===== src/rtl/pim_cmd_dispatcher_pkg.sv =====
// types: address width and dispatcher state encoding shared by the PIM command path
package types;
   localparam int LEN = 16;
   typedef enum logic [1:0] {DISP_IDLE, DISP_START, DISP_WAIT} disp_state_t;
endpackage


===== src/rtl/pim_cmd_dispatcher_fifo.sv =====
// pim_cmd_fifo: DEPTH-entry synchronous command FIFO with occupancy count
module pim_cmd_fifo
   import types::*;
#(
   parameter int WIDTH = 3 * LEN,
   parameter int DEPTH = 4
) (
   input  logic                   clk,
   input  logic                   rst,
   input  logic                   push,
   input  logic                   pop,
   input  logic [WIDTH-1:0]       wdata,
   output logic [WIDTH-1:0]       rdata,
   output logic                   full,
   output logic                   empty,
   output logic [$clog2(DEPTH):0] count
);
   localparam int AW = $clog2(DEPTH);
   logic [WIDTH-1:0] mem [DEPTH];
   logic [AW-1:0]    wp;
   logic [AW-1:0]    rp;
   logic             do_push;
   logic             do_pop;
   assign full    = count == (AW + 1)'(DEPTH);
   assign empty   = count == '0;
   assign do_push = push && !full;
   assign do_pop  = pop && !empty;
   assign rdata   = mem[rp];
   // pointers wrap naturally because DEPTH is a power of two
   always_ff @(posedge clk or negedge rst)
      if (!rst) begin
         wp    <= '0;
         rp    <= '0;
         count <= '0;
      end else begin
         wp    <= do_push ? wp + 1'b1 : wp;
         rp    <= do_pop ? rp + 1'b1 : rp;
         count <= count + (AW + 1)'(do_push) - (AW + 1)'(do_pop);
      end
   // storage needs no reset: an entry is only read after it has been written
   always_ff @(posedge clk)
      if (do_push) mem[wp] <= wdata;
endmodule


===== src/rtl/pim_cmd_dispatcher.sv =====
// pim_cmd_dispatcher: queues host matmul commands and issues them one at a time to memory
module pim_cmd_dispatcher
   import types::*;
#(
   parameter int ADDR_W       = LEN,
   parameter int DEPTH        = 4,
   parameter int START_CYCLES = 1,
   parameter int TIMEOUT      = 4096
) (
   input  logic                   clk,
   input  logic                   rst,
   input  logic                   cmd_valid,
   output logic                   cmd_ready,
   input  logic [ADDR_W-1:0]      cmd_src1,
   input  logic [ADDR_W-1:0]      cmd_src2,
   input  logic [ADDR_W-1:0]      cmd_dst,
   output logic [ADDR_W-1:0]      mem_src1_addr,
   output logic [ADDR_W-1:0]      mem_src2_addr,
   output logic [ADDR_W-1:0]      mem_dst_addr,
   output logic                   mem_start,
   input  logic                   mem_done,
   output logic                   busy,
   output logic [$clog2(DEPTH):0] queue_count,
   output logic [15:0]            cmds_done,
   output logic                   err_timeout,
   input  logic                   err_clr
);
   localparam int SW = START_CYCLES > 1 ? $clog2(START_CYCLES) : 1;
   localparam int TW = $clog2(TIMEOUT) + 1;
   disp_state_t         state;
   logic [SW-1:0]       start_cnt;
   logic [TW-1:0]       to_cnt;
   logic [3*ADDR_W-1:0] head;
   logic                full;
   logic                empty;
   logic                push;
   logic                pop;
   logic                done;
   logic                timeout;
   assign cmd_ready = rst && !full;
   assign push      = cmd_valid && cmd_ready;
   assign pop       = state == DISP_IDLE && !empty;
   assign done      = state != DISP_IDLE && mem_done;
   assign timeout   = state != DISP_IDLE && !mem_done && to_cnt == TW'(TIMEOUT - 1);
   assign busy      = state != DISP_IDLE || !empty;
   pim_cmd_fifo #(.WIDTH(3 * ADDR_W), .DEPTH(DEPTH)) u_fifo (
      .clk,
      .rst,
      .push,
      .pop,
      .wdata({cmd_src1, cmd_src2, cmd_dst}),
      .rdata(head),
      .full,
      .empty,
      .count(queue_count)
   );
   // sequencing: issue from the queue, hold start, then wait for done or give up on timeout
   always_ff @(posedge clk or negedge rst)
      if (!rst) begin
         state     <= DISP_IDLE;
         mem_start <= 1'b0;
         start_cnt <= '0;
         to_cnt    <= '0;
      end else if (done || timeout) begin
         state     <= DISP_IDLE;
         mem_start <= 1'b0;
      end else if (pop) begin
         state     <= DISP_START;
         mem_start <= 1'b1;
         start_cnt <= SW'(START_CYCLES - 1);
         to_cnt    <= '0;
      end else if (state != DISP_IDLE) begin
         to_cnt <= to_cnt + 1'b1;
         if (state == DISP_START) begin
            state     <= start_cnt == '0 ? DISP_WAIT : DISP_START;
            mem_start <= start_cnt != '0;
            start_cnt <= start_cnt - 1'b1;
         end
      end
   // issued-command address latch, completion count and sticky timeout flag (set beats clear)
   always_ff @(posedge clk or negedge rst)
      if (!rst) begin
         mem_src1_addr <= '0;
         mem_src2_addr <= '0;
         mem_dst_addr  <= '0;
         cmds_done     <= '0;
         err_timeout   <= 1'b0;
      end else begin
         if (pop) {mem_src1_addr, mem_src2_addr, mem_dst_addr} <= head;
         if (done) cmds_done <= cmds_done + 1'b1;
         if (timeout) err_timeout <= 1'b1;
         else if (err_clr) err_timeout <= 1'b0;
      end
endmodule

===== config.mk =====
export PLATFORM = asap7
export DESIGN_NAME = pim_cmd_dispatcher
export DESIGN_NICKNAME = d
export VERILOG_FILES = /design/src/rtl/pim_cmd_dispatcher_pkg.sv /design/src/rtl/pim_cmd_dispatcher_fifo.sv /design/src/rtl/pim_cmd_dispatcher.sv
export SDC_FILE = /design/constraint.sdc
export NUM_CORES = 1
export LEC_CHECK = 0
export BUFFER_PORTS_ARGS = -buffer_cell BUFx3_ASAP7_75t_R
export CAP_MARGIN = 10
export CORE_ASPECT_RATIO = 1.1
export CORE_MARGIN = 1.2
export CORE_UTILIZATION = 45
export CORNER = TC
export CTS_CLUSTER_DIAMETER = 40
export DETAILED_ROUTE_END_ITERATION = 10
export GPL_ROUTABILITY_DRIVEN = 0
export GPL_TIMING_DRIVEN = 0
export HOLD_SLACK_MARGIN = 3.0
export PLACE_DENSITY = 0.74
export SKIP_CTS_REPAIR_TIMING = 1
export SYNTH_ARGS = -nofsm -noshare
export SYNTH_HDL_FRONTEND = slang
export SYNTH_SLANG_ARGS = --single-unit

===== constraint.sdc =====
# times in ps, capacitances in fF
create_clock -name clk -period 330 [get_ports clk]
set_input_delay 16.5 -clock clk [delete_from_list [all_inputs] [get_ports clk]]
set_output_delay 16.5 -clock clk [all_outputs]
set_load 0.5 [all_outputs]

# Word level (Yosys, flattened, before mapping)
# Memories as Yosys holds them, arrays and structs flattened. A register that Yosys moved wholly into a read port is not among the register bits.
# Cells that the tools add are included.
dict set report totals {
  regBits 41
  ramBits 192
  out_inout_bits 71
  mem_count 1
}
# memory depth width read_ports rd_clocked_by_memory_dff wr line_no
set mem_list {}
lappend mem_list {u_fifo.mem 4 48 1 1 1 pim_cmd_dispatcher_fifo.sv:19} ;# logic [WIDTH-1:0] mem [DEPTH];
dict set report classes {
  add_sub_neg 7
  eq_ne 3
  mux 18
  bitwise_logic 1
  n_reduce_logical 25
}
# operator count
set op_table {}
lappend op_table {{2-to-1 mux 13 bit} 2}
lappend op_table {{adder 16 x 1 -> 16 bit (second input constant)} 1}
lappend op_table {{adder 13 x 1 -> 13 bit (second input constant)} 1}
lappend op_table {{equality test 13 x 12 -> 1 bit (second input constant)} 1}
lappend op_table {{2-to-1 mux 1 bit} 11}
lappend op_table {{2-to-1 mux 2 bit} 5}
lappend op_table {{logical AND 1 bit} 8}
lappend op_table {{nonzero test 2 bit} 4}
lappend op_table {{nonzero test 3 bit} 2}
lappend op_table {{adder 2 x 1 -> 2 bit (second input constant)} 2}
lappend op_table {{logical NOT 1 bit} 4}
lappend op_table {{AND reduction 2 bit} 2}
lappend op_table {{adder 3 x 1 -> 3 bit} 1}
lappend op_table {{equality test 3 bit (second input constant)} 1}
lappend op_table {{logical NOT 3 bit} 1}
lappend op_table {{AND reduction 3 bit} 1}
lappend op_table {{subtractor 3 x 1 -> 3 bit} 1}
lappend op_table {{equality test 2 x 1 -> 1 bit (second input constant)} 1}
lappend op_table {{logical NOT 2 bit} 1}
lappend op_table {{logical OR 1 bit} 2}
lappend op_table {{NOT 1 bit} 1}
lappend op_table {{subtractor 1 bit (second input constant)} 1}

# Longest topological paths before layout
# Gate-level depths: netlist (run 1).
dict set report logic_depth {
  word_depth 7
  mapped_depth 9
  depth_no_buf 7
}

# Cells and area by module
# A second synthesis (run 1) with hierarchy kept.
dict set report hier_totals {
  cells_unflattened 1433
  area_unflattened_um2 188.840
}
# module instances cells_per_inst area_each_um2
set modules_own_cells {}
lappend modules_own_cells {pim_cmd_fifo 1 1042 131.993}
lappend modules_own_cells {pim_cmd_dispatcher 1 391 56.847}

# Worst setup path before layout (run 1)
# Ideal clock, no wire load.
dict set report synth_path {
  kind {register -> register}
  from {reg u_fifo.count[1]}
  to {reg u_fifo.count[2]}
  setup_time_ps 18.9
  t_arrival_ps 301.3
  slack_ps 9.8
  path_stages_with_launch 9
  path_buffers 2
  synth_period_minus_slack_ps 320.2
  cell_sequence {DFFASRHQNx1 NAND2x1 OA211x2 BUFx6f BUFx2 AND2x2 FAx1 XNOR2x2 XNOR2x2}
}
dict set report synth_between {
  elab_chain_len 7
}
# item line_no
set synth_lines {}
lappend synth_lines {{start: declaration} pim_cmd_dispatcher_fifo.sv:16} ;# output logic [$clog2(DEPTH):0] count
lappend synth_lines {{start signal: assignment} pim_cmd_dispatcher_fifo.sv:38} ;# count <= count + (AW + 1)'(do_push) - (AW + 1)'(do_pop);
lappend synth_lines {{equality test 3 bit} pim_cmd_dispatcher_fifo.sv:24} ;# assign full = count == (AW + 1)'(DEPTH);
lappend synth_lines {{logical NOT 1 bit} {pim_cmd_dispatcher_fifo.sv:26, pim_cmd_dispatcher.sv:40}}
lappend synth_lines {{logical AND 1 bit} pim_cmd_dispatcher.sv:40} ;# assign cmd_ready = rst && !full;
lappend synth_lines {{logical AND 1 bit} pim_cmd_dispatcher.sv:41} ;# assign push = cmd_valid && cmd_ready;
lappend synth_lines {{logical AND 1 bit} pim_cmd_dispatcher_fifo.sv:26} ;# assign do_push = push && !full;
lappend synth_lines {{adder 3 x 1 -> 3 bit} pim_cmd_dispatcher_fifo.sv:38}
lappend synth_lines {{subtractor 3 x 1 -> 3 bit (*)} pim_cmd_dispatcher_fifo.sv:38}
# Mark *: on every way between the ends. The rest lies on a longest branch, timed or not.
# A chain may end at the register's enable or synchronous reset.

# Final worst setup path (run 1)
dict set report layout_path {
  from {reg u_fifo.count[0]}
  to {reg u_fifo.count[2]}
}
# The elaborated chain is that of the path after synthesis.

==> run metrics, run 1 <==
status=completed; Congestion Overflow GR=0; first-pass GRT wire length=between 7000 and 8000 um; Max Cap Viol=0; Setup CP Type=flip-flop to flip-flop; asr flop ratio synth=a little under a third; CP peak stage delay=between 70 and 80 ps; count of warnings emitted by yosys=1; Critical Path RT=401 ps; CTS Buf Count=17; worst skew pair latency=89 ps; TritonCTS clock tree=built; Max-slew headroom=a little under three fifths; power per cell area=roughly 23000 nW/um^2; Fill cells=2146; routed wl M4=between 600 and 700 um; global route hottest layer=M2; routed vias=around 16000; final-report hold violation count=0; # IOs=124; initial core utilization=about 46%; number of synthesized register bits=280; clk sink count=280; M3 WL post-DR=2490 um; Cells after DPL=between 1500 and 2000; CP top delay family=flip-flops; Area growth syn-to-layout=20.7%; IO buf count=123; DR vias/cell=between 7 and 8; most common cell after layout, fill and taps aside=BUFx2; Worst Path Arrival=just under 400 ps; drc violations=0; post-synthesis area per instance=about 0.13 sq um; maximum clock frequency=just over 3000 MHz; die area=approximately 530 sq um; share of cells above drive strength 1=33.4%; crit path capture type=flip-flop; M3 Track Usage GR=22.1%; Slew Viols, Final=0; Cell Rows=slightly below 80; GRT Util Overall=a little over a tenth; sequential fraction of the synthesis area=between 40% and 50%; maximum number of pins on one net before global-route repair=between 40 and 50; Place WS=-50.2 ps; synthesized area=roughly 190 sq um; Pleak=184 nW; post-synth top area share=between 20 and 30%; Clock Skew=approximately 9.5 ps; layout net count=about 2000; M4 usage=under 10%; grt M2 use=roughly 25%; hpwl dp=between 3000 and 4000 um; Tmin final=~320 ps; final hold slack=2.09 ps; Area contributors post-synth=DFFHQNx1 (29%), DFFASRHQNx1 (17%), AND4x1 (10%), AO21x1 (9.2%), INVx1 (6.2%); cells after synthesis=roughly 1500; Clock Pin Slew Worst Setup and Hold Paths=approximately 18 ps; peak supply drop=between 9000 and 10000 uV; CP Buf/Inv Count=2; n_diodes=0; placed cell areas=212 sq um; die width=22.1 um; Synth area leader=DFFHQNx1; First DRT Iteration DRCs=between 400 and 500; CTS H-tree lvls=1; root buf cell=BUFx8; setup violators final=0; top_reg_cell synth=DFFHQNx1; CP cell instances=NAND2x1 -> OA211x2 -> BUFx6f -> BUFx6f -> AND2x2 -> FAx1 -> XNOR2x2 -> XNOR2x2; Antenna Violating Nets Remaining=0; Worst Setup Slack, final=5.11 ps; synth unique cells=39; Critical Path Source Type=flip-flop; die height=24.1 um; cell area after layout=between 200 and 250 sq um; Hold Crit Class=primary input to flip-flop; M2 wire length=1750 um; core region area=about 420 sq um; Routed WL per cell=2.40 um; clk buf depth=3; Max stage delay cell, worst path=DFFASRHQNx1; Pre-antenna DRT Iters=4; setup_tns=0 ps; Detailed Route WL=approximately 5000 um; vias in the first global route=around 13000; most frequent cells in the layout=BUFx2 (297), INVx1 (272), AO21x1 (203); Slew @ Worst Pin=136 ps; fin crit share=a little over nine tenths; worst-path maximum fanout=10; Post-Layout Cell Count=between 2000 and 2500
==> worst paths after layout <==
path                       cells after the start  slack [ps]         startpoint           endpoint
min in group asynchronous                      6           6                rst       cmds_done[1]
hold / removal                                 5           2       cmd_src2[10]  u_fifo.mem[0][26]
setup reg to reg                               8           5    u_fifo.count[0]    u_fifo.count[2]
max in group asynchronous                      6         225                rst   mem_src2_addr[4]
hold reg to reg                                2          65  u_fifo.mem[3][32]  u_fifo.mem[3][32]
setup / recovery                               8           5    u_fifo.count[0]    u_fifo.count[2]
==> sequential cells by signal (all words and copies together) (netlist names) <==
register	count
err_timeout	1
mem_src1_addr	16
start_cnt	1
u_fifo.mem	192
u_fifo.wp	2
to_cnt	13
mem_src2_addr	16
mem_dst_addr	16
state	2
cmds_done	16
u_fifo.count	3
u_fifo.rp	2
==> metrics by stage <==
step	util [%]	total power, mW
4_1_cts	52.2	5.34
2_1_floorplan	-	4.04
5_1_grt	55.4	5.57
3_5_place_dp	50.7	4.62
3_3_place_gp	50.5	4.59
6_report	55.4	5.41
==> kinds of logic after synthesis <==
kind of cell / Yosys count / synth area share, %
flip-flops: 280 / 46.4
XOR/XNOR: 19 / 1.58
adder cells (fa/ha/maj): 1 / 0.106
AO/OA/AOI/OAI: 368 / 19.1
other: 1 / 0.0227
AND/OR/NAND/NOR: 420 / 21.2
buffers and inverters: 408 / 11.5
==> tightest hold or removal path: cells and delay by family <==
kind | cells | cell delay, ps
buffers and inverters | 3 | 52
AND/OR/NAND/NOR | 1 | 18
AO/OA/AOI/OAI | 1 | 17
==> power breakdown <==
group,internal (mW),total [mW],switching [mW]
Clock,0.384,0.744,0.359
Sequential,1.79,2.02,0.225
Combinational,1.27,2.65,1.38
Total,3.45,5.41,1.97
==> per-layer routing <==
layer	up-vias	part of all wire, %
M7	-	0
M6	0	0.020
M5	2	2.7
M4	132	12
M3	1208	50
M2	8382	35
M1	5797	-
==> synthesized netlist by cell type, drive strengths merged (23+ instances only) <==
cell type,n
AND3,31
AND4,196
AO21,204
AO221,23
BUF,133
DFFASRHQN,88
DFFHQN,192
INV,275
NAND2,106
OA21,72
OA211,54
OR3,38
==> final cells by class <==
class / instances / area, sq um / area share [%]
well taps: 158 / 4.61 / 1.98
multi-input cells: 808 / 81.1 / 34.9
clock buffers: 26 / 6.11 / 2.63
clock inverters: 4 / 0.379 / 0.163
inverters: 275 / 12.1 / 5.19
plain buffers: 133 / 10.2 / 4.39
repair buffers: 306 / 24.8 / 10.7
tie cells: 88 / 3.85 / 1.66
flip-flops and latches: 280 / 89.3 / 38.4
No activity file was read; power rests on OpenSTA's default activity.
==> run 2, diff against run 1 <==
GPL_TIMING_DRIVEN = not set   (was 0)
PLACE_DENSITY = 0.67   (was 0.74)
==> run 2 against run 1 <==
  * The run now ends with setup timing unresolved
  * Sequential power barely moved
  * Critical path type unchanged
  * Routed wire length fell by 16%
  * Largest power group unchanged
  * First-iteration DRC count fell by 17%
  * Register-to-register slack got worse by 12 ps
  * Die area did not move
  * Highest routed layer is now M5
  * Sequential cell count did not move
  * Via count fell by 8.2%
==> run metrics, run 2 (synthesized netlist as in run 1, its figures left out) <==
Setup CP Type=flip-flop to flip-flop (unchanged); setup violators final=12 (was 0); RSZ-0062 raised after global routing=false; Max-slew headroom=28.9% (was 57.5%); IO buf count=123 (unchanged); die width=22.1 um (unchanged); share of cells above drive strength 1=29.1% (was 33.4%); First DRT Iteration DRCs=365 (was 438); fin crit share=102% (was 98.5%); internal power=3.35 mW (was 3.45 mW); most frequent cells in the layout=INVx1 (272), AO21x1 (203), AND4x1 (196) (was BUFx2 (297), INVx1 (272), AO21x1 (203)); worst-path maximum fanout=94 (was 10); Slew @ Worst Pin=227 ps (was 136 ps); sw frac=35.4% (was 36.3%); violated checks=setup timing; register area=89.3 sq um (unchanged); clk buf depth=3 (unchanged); Place WS=38.3 ps (was -50.2 ps); cell area after layout=225 sq um (was 232 sq um); Clock Skew=9.17 ps (was 9.52 ps); CTS H-tree lvls=1 (unchanged); vias in the first global route=12107 (was 13049); clk sink count=280 (unchanged); core region area=419 sq um (unchanged); status=finished with violations (was completed); GRT Util Overall=8.99% (was 10.6%); worst skew pair latency=87 ps (was 89 ps); Congestion Overflow GR=0 (unchanged); peak supply drop=8240 uV (was 9050 uV); Pre-antenna DRT Iters=4 (unchanged); Fill cells=2274 (was 2146); clock power share=13.9% (was 13.7%); Largest register FFs=192 (unchanged); DR vias/cell=7.26 (was 7.47); Largest Register=u_fifo.mem (unchanged); initial core utilization=45.9% (unchanged); Pleak=175 nW (was 184 nW); switching pwr=1.84 mW (was 1.97 mW); n_diodes=0 (unchanged); maximum number of pins on one net before global-route repair=140 (was 41); Tmin final=337 ps (was 325 ps); Clock Pin Slew Worst Setup and Hold Paths=18 ps (about the same); die height=24.1 um (unchanged); maximum clock frequency=2960 MHz (was 3080 MHz); Worst Setup Slack, final=-7.37 ps (was 5.11 ps); TritonCTS clock tree=built (unchanged); first-pass GRT wire length=6350 um (was 7270 um); hpwl dp=2390 um (was 3430 um); Hold Crit Class=primary input to flip-flop (unchanged); placed cell areas=206 sq um (was 212 sq um); Cell Rows=79 (unchanged); power per cell area=23100 nW/um^2 (was 23300 nW/um^2); Critical Path RT=403 ps (was 401 ps); die area=533 sq um (unchanged); Critical Path Source Type=flip-flop (unchanged); Area growth syn-to-layout=16.7% (was 20.7%); drc violations=0 (unchanged); Max Cap Viol=0 (unchanged); Detailed Route WL=4210 um (was 4980 um); final-report hold violation count=0 (unchanged); Slew Viols, Final=0 (unchanged); layout net count=1848 (was 1963); Antenna Violating Nets Remaining=0 (unchanged); # IOs=124 (unchanged); part of the power in registers=38.9% (was 37.3%); CTS Buf Count=17 (unchanged); root buf cell=BUFx8 (unchanged); crit path capture type=flip-flop (unchanged); routed vias=14249 (was 15521); footprint of the multi-input gates=81.0 sq um (was 81.1 sq um); Routed WL per cell=2.14 um (was 2.40 um); combinational power share=47.2% (was 49.0%); most common cell after layout, fill and taps aside=INVx1 (was BUFx2); Worst Path Arrival=411 ps (was 396 ps)
==> run 2: cell types whose count changed in the layout (fill, tap and decap cells not counted), moves of 2 or more <==
cell	before	now
BUFx2	297	171
BUFx6f	4	12
BUFx3	138	143
BUFx10	0	3
BUFx8	6	3
BUFx4f	4	2
INVx3	2	4
==> run 2: worst max-delay path, cell delays in order (launching register included) <==
cell	delay [ps]
DFFASRHQNx1	75
NAND2x1	26
OA211x2	41
BUFx10	35
AND4x1	46
BUFx2	19
AO21x1	14
==> run 2: path summary, 6_finish.rpt <==
check / startpoint / endpoint / slack [ps] / cells past startpoint
worst max-delay path: u_fifo.count[0] / u_fifo.mem[1][3] / -7 / 6
worst min-delay path: cmd_dst[9] / u_fifo.mem[1][9] / 2 / 5
worst max register to register: u_fifo.count[0] / u_fifo.mem[1][3] / -7 / 6
worst min register to register: u_fifo.mem[2][42] / u_fifo.mem[2][42] / 65 / 2
max in group asynchronous: rst / mem_src1_addr[15] / 274 / 4
min in group asynchronous: rst / mem_src1_addr[6] / 3 / 4
==> run 2: area by class of cell <==
class	count	area share, %
sequential	280	39.8
multi-input combinational	808	36.1
timing repair buffer	324	12.2
inverter	275	5.39
clock buffer	25	2.53
tap	158	2.05
tie	88	1.71
clock inverter	5	0.337
==> run 2: per-layer routing <==
metal,part of all wire (%),wire length [um],GRT usage [%]
M2,40,1670,22.2
M3,49,2050,18.1
M4,9.3,390,1.90
M5,2.3,98,1.63
M6,0,0,0
M7,0,0,0
==> run 2: stage by stage <==
step / hold slack, ps / util, % / setup TNS, ps / cells / total power [mW]
after floorplan: -4.66 / - / 0 / 1584 / 4.04
after global placement: 26.8 / 49.2 / 0 / 1768 / 4.44
after detailed placement: 27.0 / 49.2 / 0 / 1768 / 4.46
after CTS: -67.4 / 50.7 / 0 / 1798 / 5.17
after global routing: 2.58 / 53.6 / 0 / 1963 / 5.38
final: 2.16 / 53.6 / -24.7 / 1963 / 5.19
==> run 2: power by group through the flow <==
stage	Combinational, mW	Sequential [mW]	Clock (mW)
final	2.45	2.02	0.722
after global routing	2.58	2.04	0.756
after CTS	2.42	2.02	0.728
after detailed placement	2.41	2.05	0
after global placement	2.39	2.05	0
after floorplan	2.02	2.03	0
==> run 3, diff against run 2 <==
PLACE_DENSITY = not set   (was 0.67)
SKIP_LAST_GASP = 1   (was not set)
clock period = 370 ps   (was 330 ps; I/O delays follow)
==> run 3 against run 2 <==
  * The flow now finishes without violations
  * Via count fell by 1.6%
  * Design area fell by 1.1%
  * First-iteration DRC count fell by 11%
  * Worst setup slack improved by 19 ps
  * Routed wire length rose by 1.4%
  * Die area did not move
  * Non-clock buffer count fell by 32
  * Global-route usage rose by 0.26 points
  * Cell count fell by 1.7%
  * Maximum frequency fell by 6.0%
  * Clock skew fell by 1.6 ps
==> run metrics, run 3 (synthesized netlist as in run 1, its figures left out) <==
Worst Path Arrival=421 ps (was 411 ps); Final Core Density=53.0% (was 53.6%); peak supply drop=7870 uV (was 8240 uV); worst-path maximum fanout=110 (was 94); Area growth syn-to-layout=15.4% (was 16.7%); setup violators final=0 (was 12); final-report hold violation count=0 (unchanged); routed vias=14018 (was 14249); Clock Skew=7.54 ps (was 9.17 ps); power per cell area=21000 nW/um^2 (was 23100 nW/um^2); root buf cell=BUFx8 (unchanged); reg-to-reg setup timing slack=11 ps (was -7 ps); Slew Viols, Final=0 (unchanged); Tot Pwr=4.67 mW (was 5.19 mW); most frequent cells in the layout=INVx1 (272), AO21x1 (203), AND4x1 (196) (unchanged); core region area=419 sq um (unchanged); Hold Crit Class=primary input to flip-flop (unchanged); Max-slew headroom=1.58% (was 28.9%); Antenna Violating Nets Remaining=0 (unchanged); hold worst-path end=u_fifo.mem[0][25] (was u_fifo.mem[1][9]); most common cell after layout, fill and taps aside=INVx1 (unchanged); Congestion Overflow GR=0 (unchanged); first-pass GRT wire length=6490 um (was 6350 um); initial core utilization=45.9% (unchanged); Pleak=173 nW (was 175 nW); fin crit share=97.0% (was 102%); Critical Path RT=432 ps (was 403 ps); Largest Register=u_fifo.mem (unchanged); TritonCTS clock tree=built (unchanged); die height=24.1 um (unchanged); vias in the first global route=12037 (was 12107); Largest register FFs=192 (unchanged); Hold Startpoint=cmd_src2[9] (was cmd_dst[9]); Setup CP Type=flip-flop to flip-flop (unchanged); clk buf depth=3 (unchanged); hpwl dp=2450 um (was 2390 um); Clock Pin Slew Worst Setup and Hold Paths=23 ps (was 18 ps); Routed WL per cell=2.21 um (was 2.14 um); worst skew pair latency=84 ps (was 87 ps); Cell Rows=79 (unchanged); CTS H-tree lvls=1 (unchanged); IO buf count=123 (unchanged); setup_tns=0 ps (was -24.7 ps); Detailed Route WL=4270 um (was 4210 um); die area=533 sq um (unchanged); Reg2Reg Depth=5 (was 6); crit path capture type=flip-flop (unchanged); Critical Path Source Type=flip-flop (unchanged); cell area after layout=222 sq um (was 225 sq um); Pre-antenna DRT Iters=4 (unchanged); CTS Buf Count=17 (unchanged); First DRT Iteration DRCs=325 (was 365); Tmin final=359 ps (was 337 ps); Max Cap Viol=0 (unchanged); share of cells above drive strength 1=27.8% (was 29.1%); layout net count=1816 (was 1848); DR vias/cell=7.26 (about the same); die width=22.1 um (unchanged); # IOs=124 (unchanged); maximum number of pins on one net before global-route repair=111 (was 140); clk sink count=280 (unchanged); GRT Util Overall=9.25% (was 8.99%); Crit Reg-Reg Startpoint=u_fifo.rp[1] (was u_fifo.count[0]); RSZ-0062 raised after global routing=false (unchanged); Slew @ Worst Pin=315 ps (was 227 ps); drc violations=0 (unchanged); maximum clock frequency=2790 MHz (was 2960 MHz); status=completed (was finished with violations); reg2reg end=mem_dst_addr[9] (was u_fifo.mem[1][3]); n_diodes=0 (unchanged); hold depth=5 (unchanged); Fill cells=2278 (was 2274); placed cell areas=205 sq um (was 206 sq um)
## run 3: cell types whose count changed in the layout (fill, tap and decap cells not counted)
cell          previous run  this run
NAND2x1                105       106
INVx8                    1         0
INVx4                    0         1
NAND2x2                  1         0
BUFx10                   3         4
BUFx8                    3         4
INVx2                    2         1
BUFx2                  171       142
BUFx6f                  12         9
BUFx24                   1         2
BUFx3                  143       141
CKINVDCx9p33             1         0
## run 3: layout make-up
class | count | area [sq um] | share of cell area [%]
Inverter | 275 | 12.1 | 5.45
Timing Repair Buffer | 292 | 24.3 | 10.9
Clock buffer | 26 | 6.85 | 3.08
Tie cell | 88 | 3.85 | 1.73
Clock inverter | 3 | 0.233 | 0.105
Tap cell | 158 | 4.61 | 2.07
Multi-Input combinational cell | 808 | 81.0 | 36.4
Sequential cell | 280 | 89.3 | 40.2
## run 3: power by group
part | leakage [nW] | switching, mW | internal (mW) | total (mW)
Clock | 10.8 | 0.318 | 0.392 | 0.710
Combinational | 103 | 1.11 | 1.05 | 2.16
Sequential | 59.1 | 0.202 | 1.60 | 1.80
Total | 173 | 1.63 | 3.04 | 4.67
## run 3: stage by stage
stage	instances	hold WS (ps)	worst slack (ps)
CTS	1790	-64.1	42.7
global route	1930	3.04	14.2
global placement	1761	28.8	51.6
finish	1930	4.00	11.2
floorplan	1584	-2.66	49.8
detailed placement	1761	28.9	47.3
## run 3: how the worst max path moves through the flow
stage	to	start	cells past startpoint
global placement	to_cnt[3]	to_cnt[1]	4
detailed placement	to_cnt[3]	to_cnt[1]	4
floorplan	u_fifo.count[2]	u_fifo.count[1]	8
CTS	to_cnt[0]	to_cnt[1]	4
global route	mem_dst_addr[9]	u_fifo.rp[1]	5
finish	mem_dst_addr[9]	u_fifo.rp[1]	5
## run 3: critical path: stages, from the launching register on
cell and delay, ps:
DFFASRHQNx1 70, BUFx10 40, NAND2x1 55, OA21x2 29
AND3x1 25, AO221x1 21
## run 3: layer usage
layer | track usage (%) | share of wire (%) | vias to the layer above | wire length, um
M7 | 0 | 0 | - | 0
M6 | 0 | 0 | 0 | 0
M5 | 1.69 | 2.1 | 0 | 88
M4 | 1.71 | 8.5 | 78 | 362
M3 | 18.4 | 48 | 679 | 2060
M2 | 23.3 | 41 | 7759 | 1760
M1 | - | - | 5502 | -
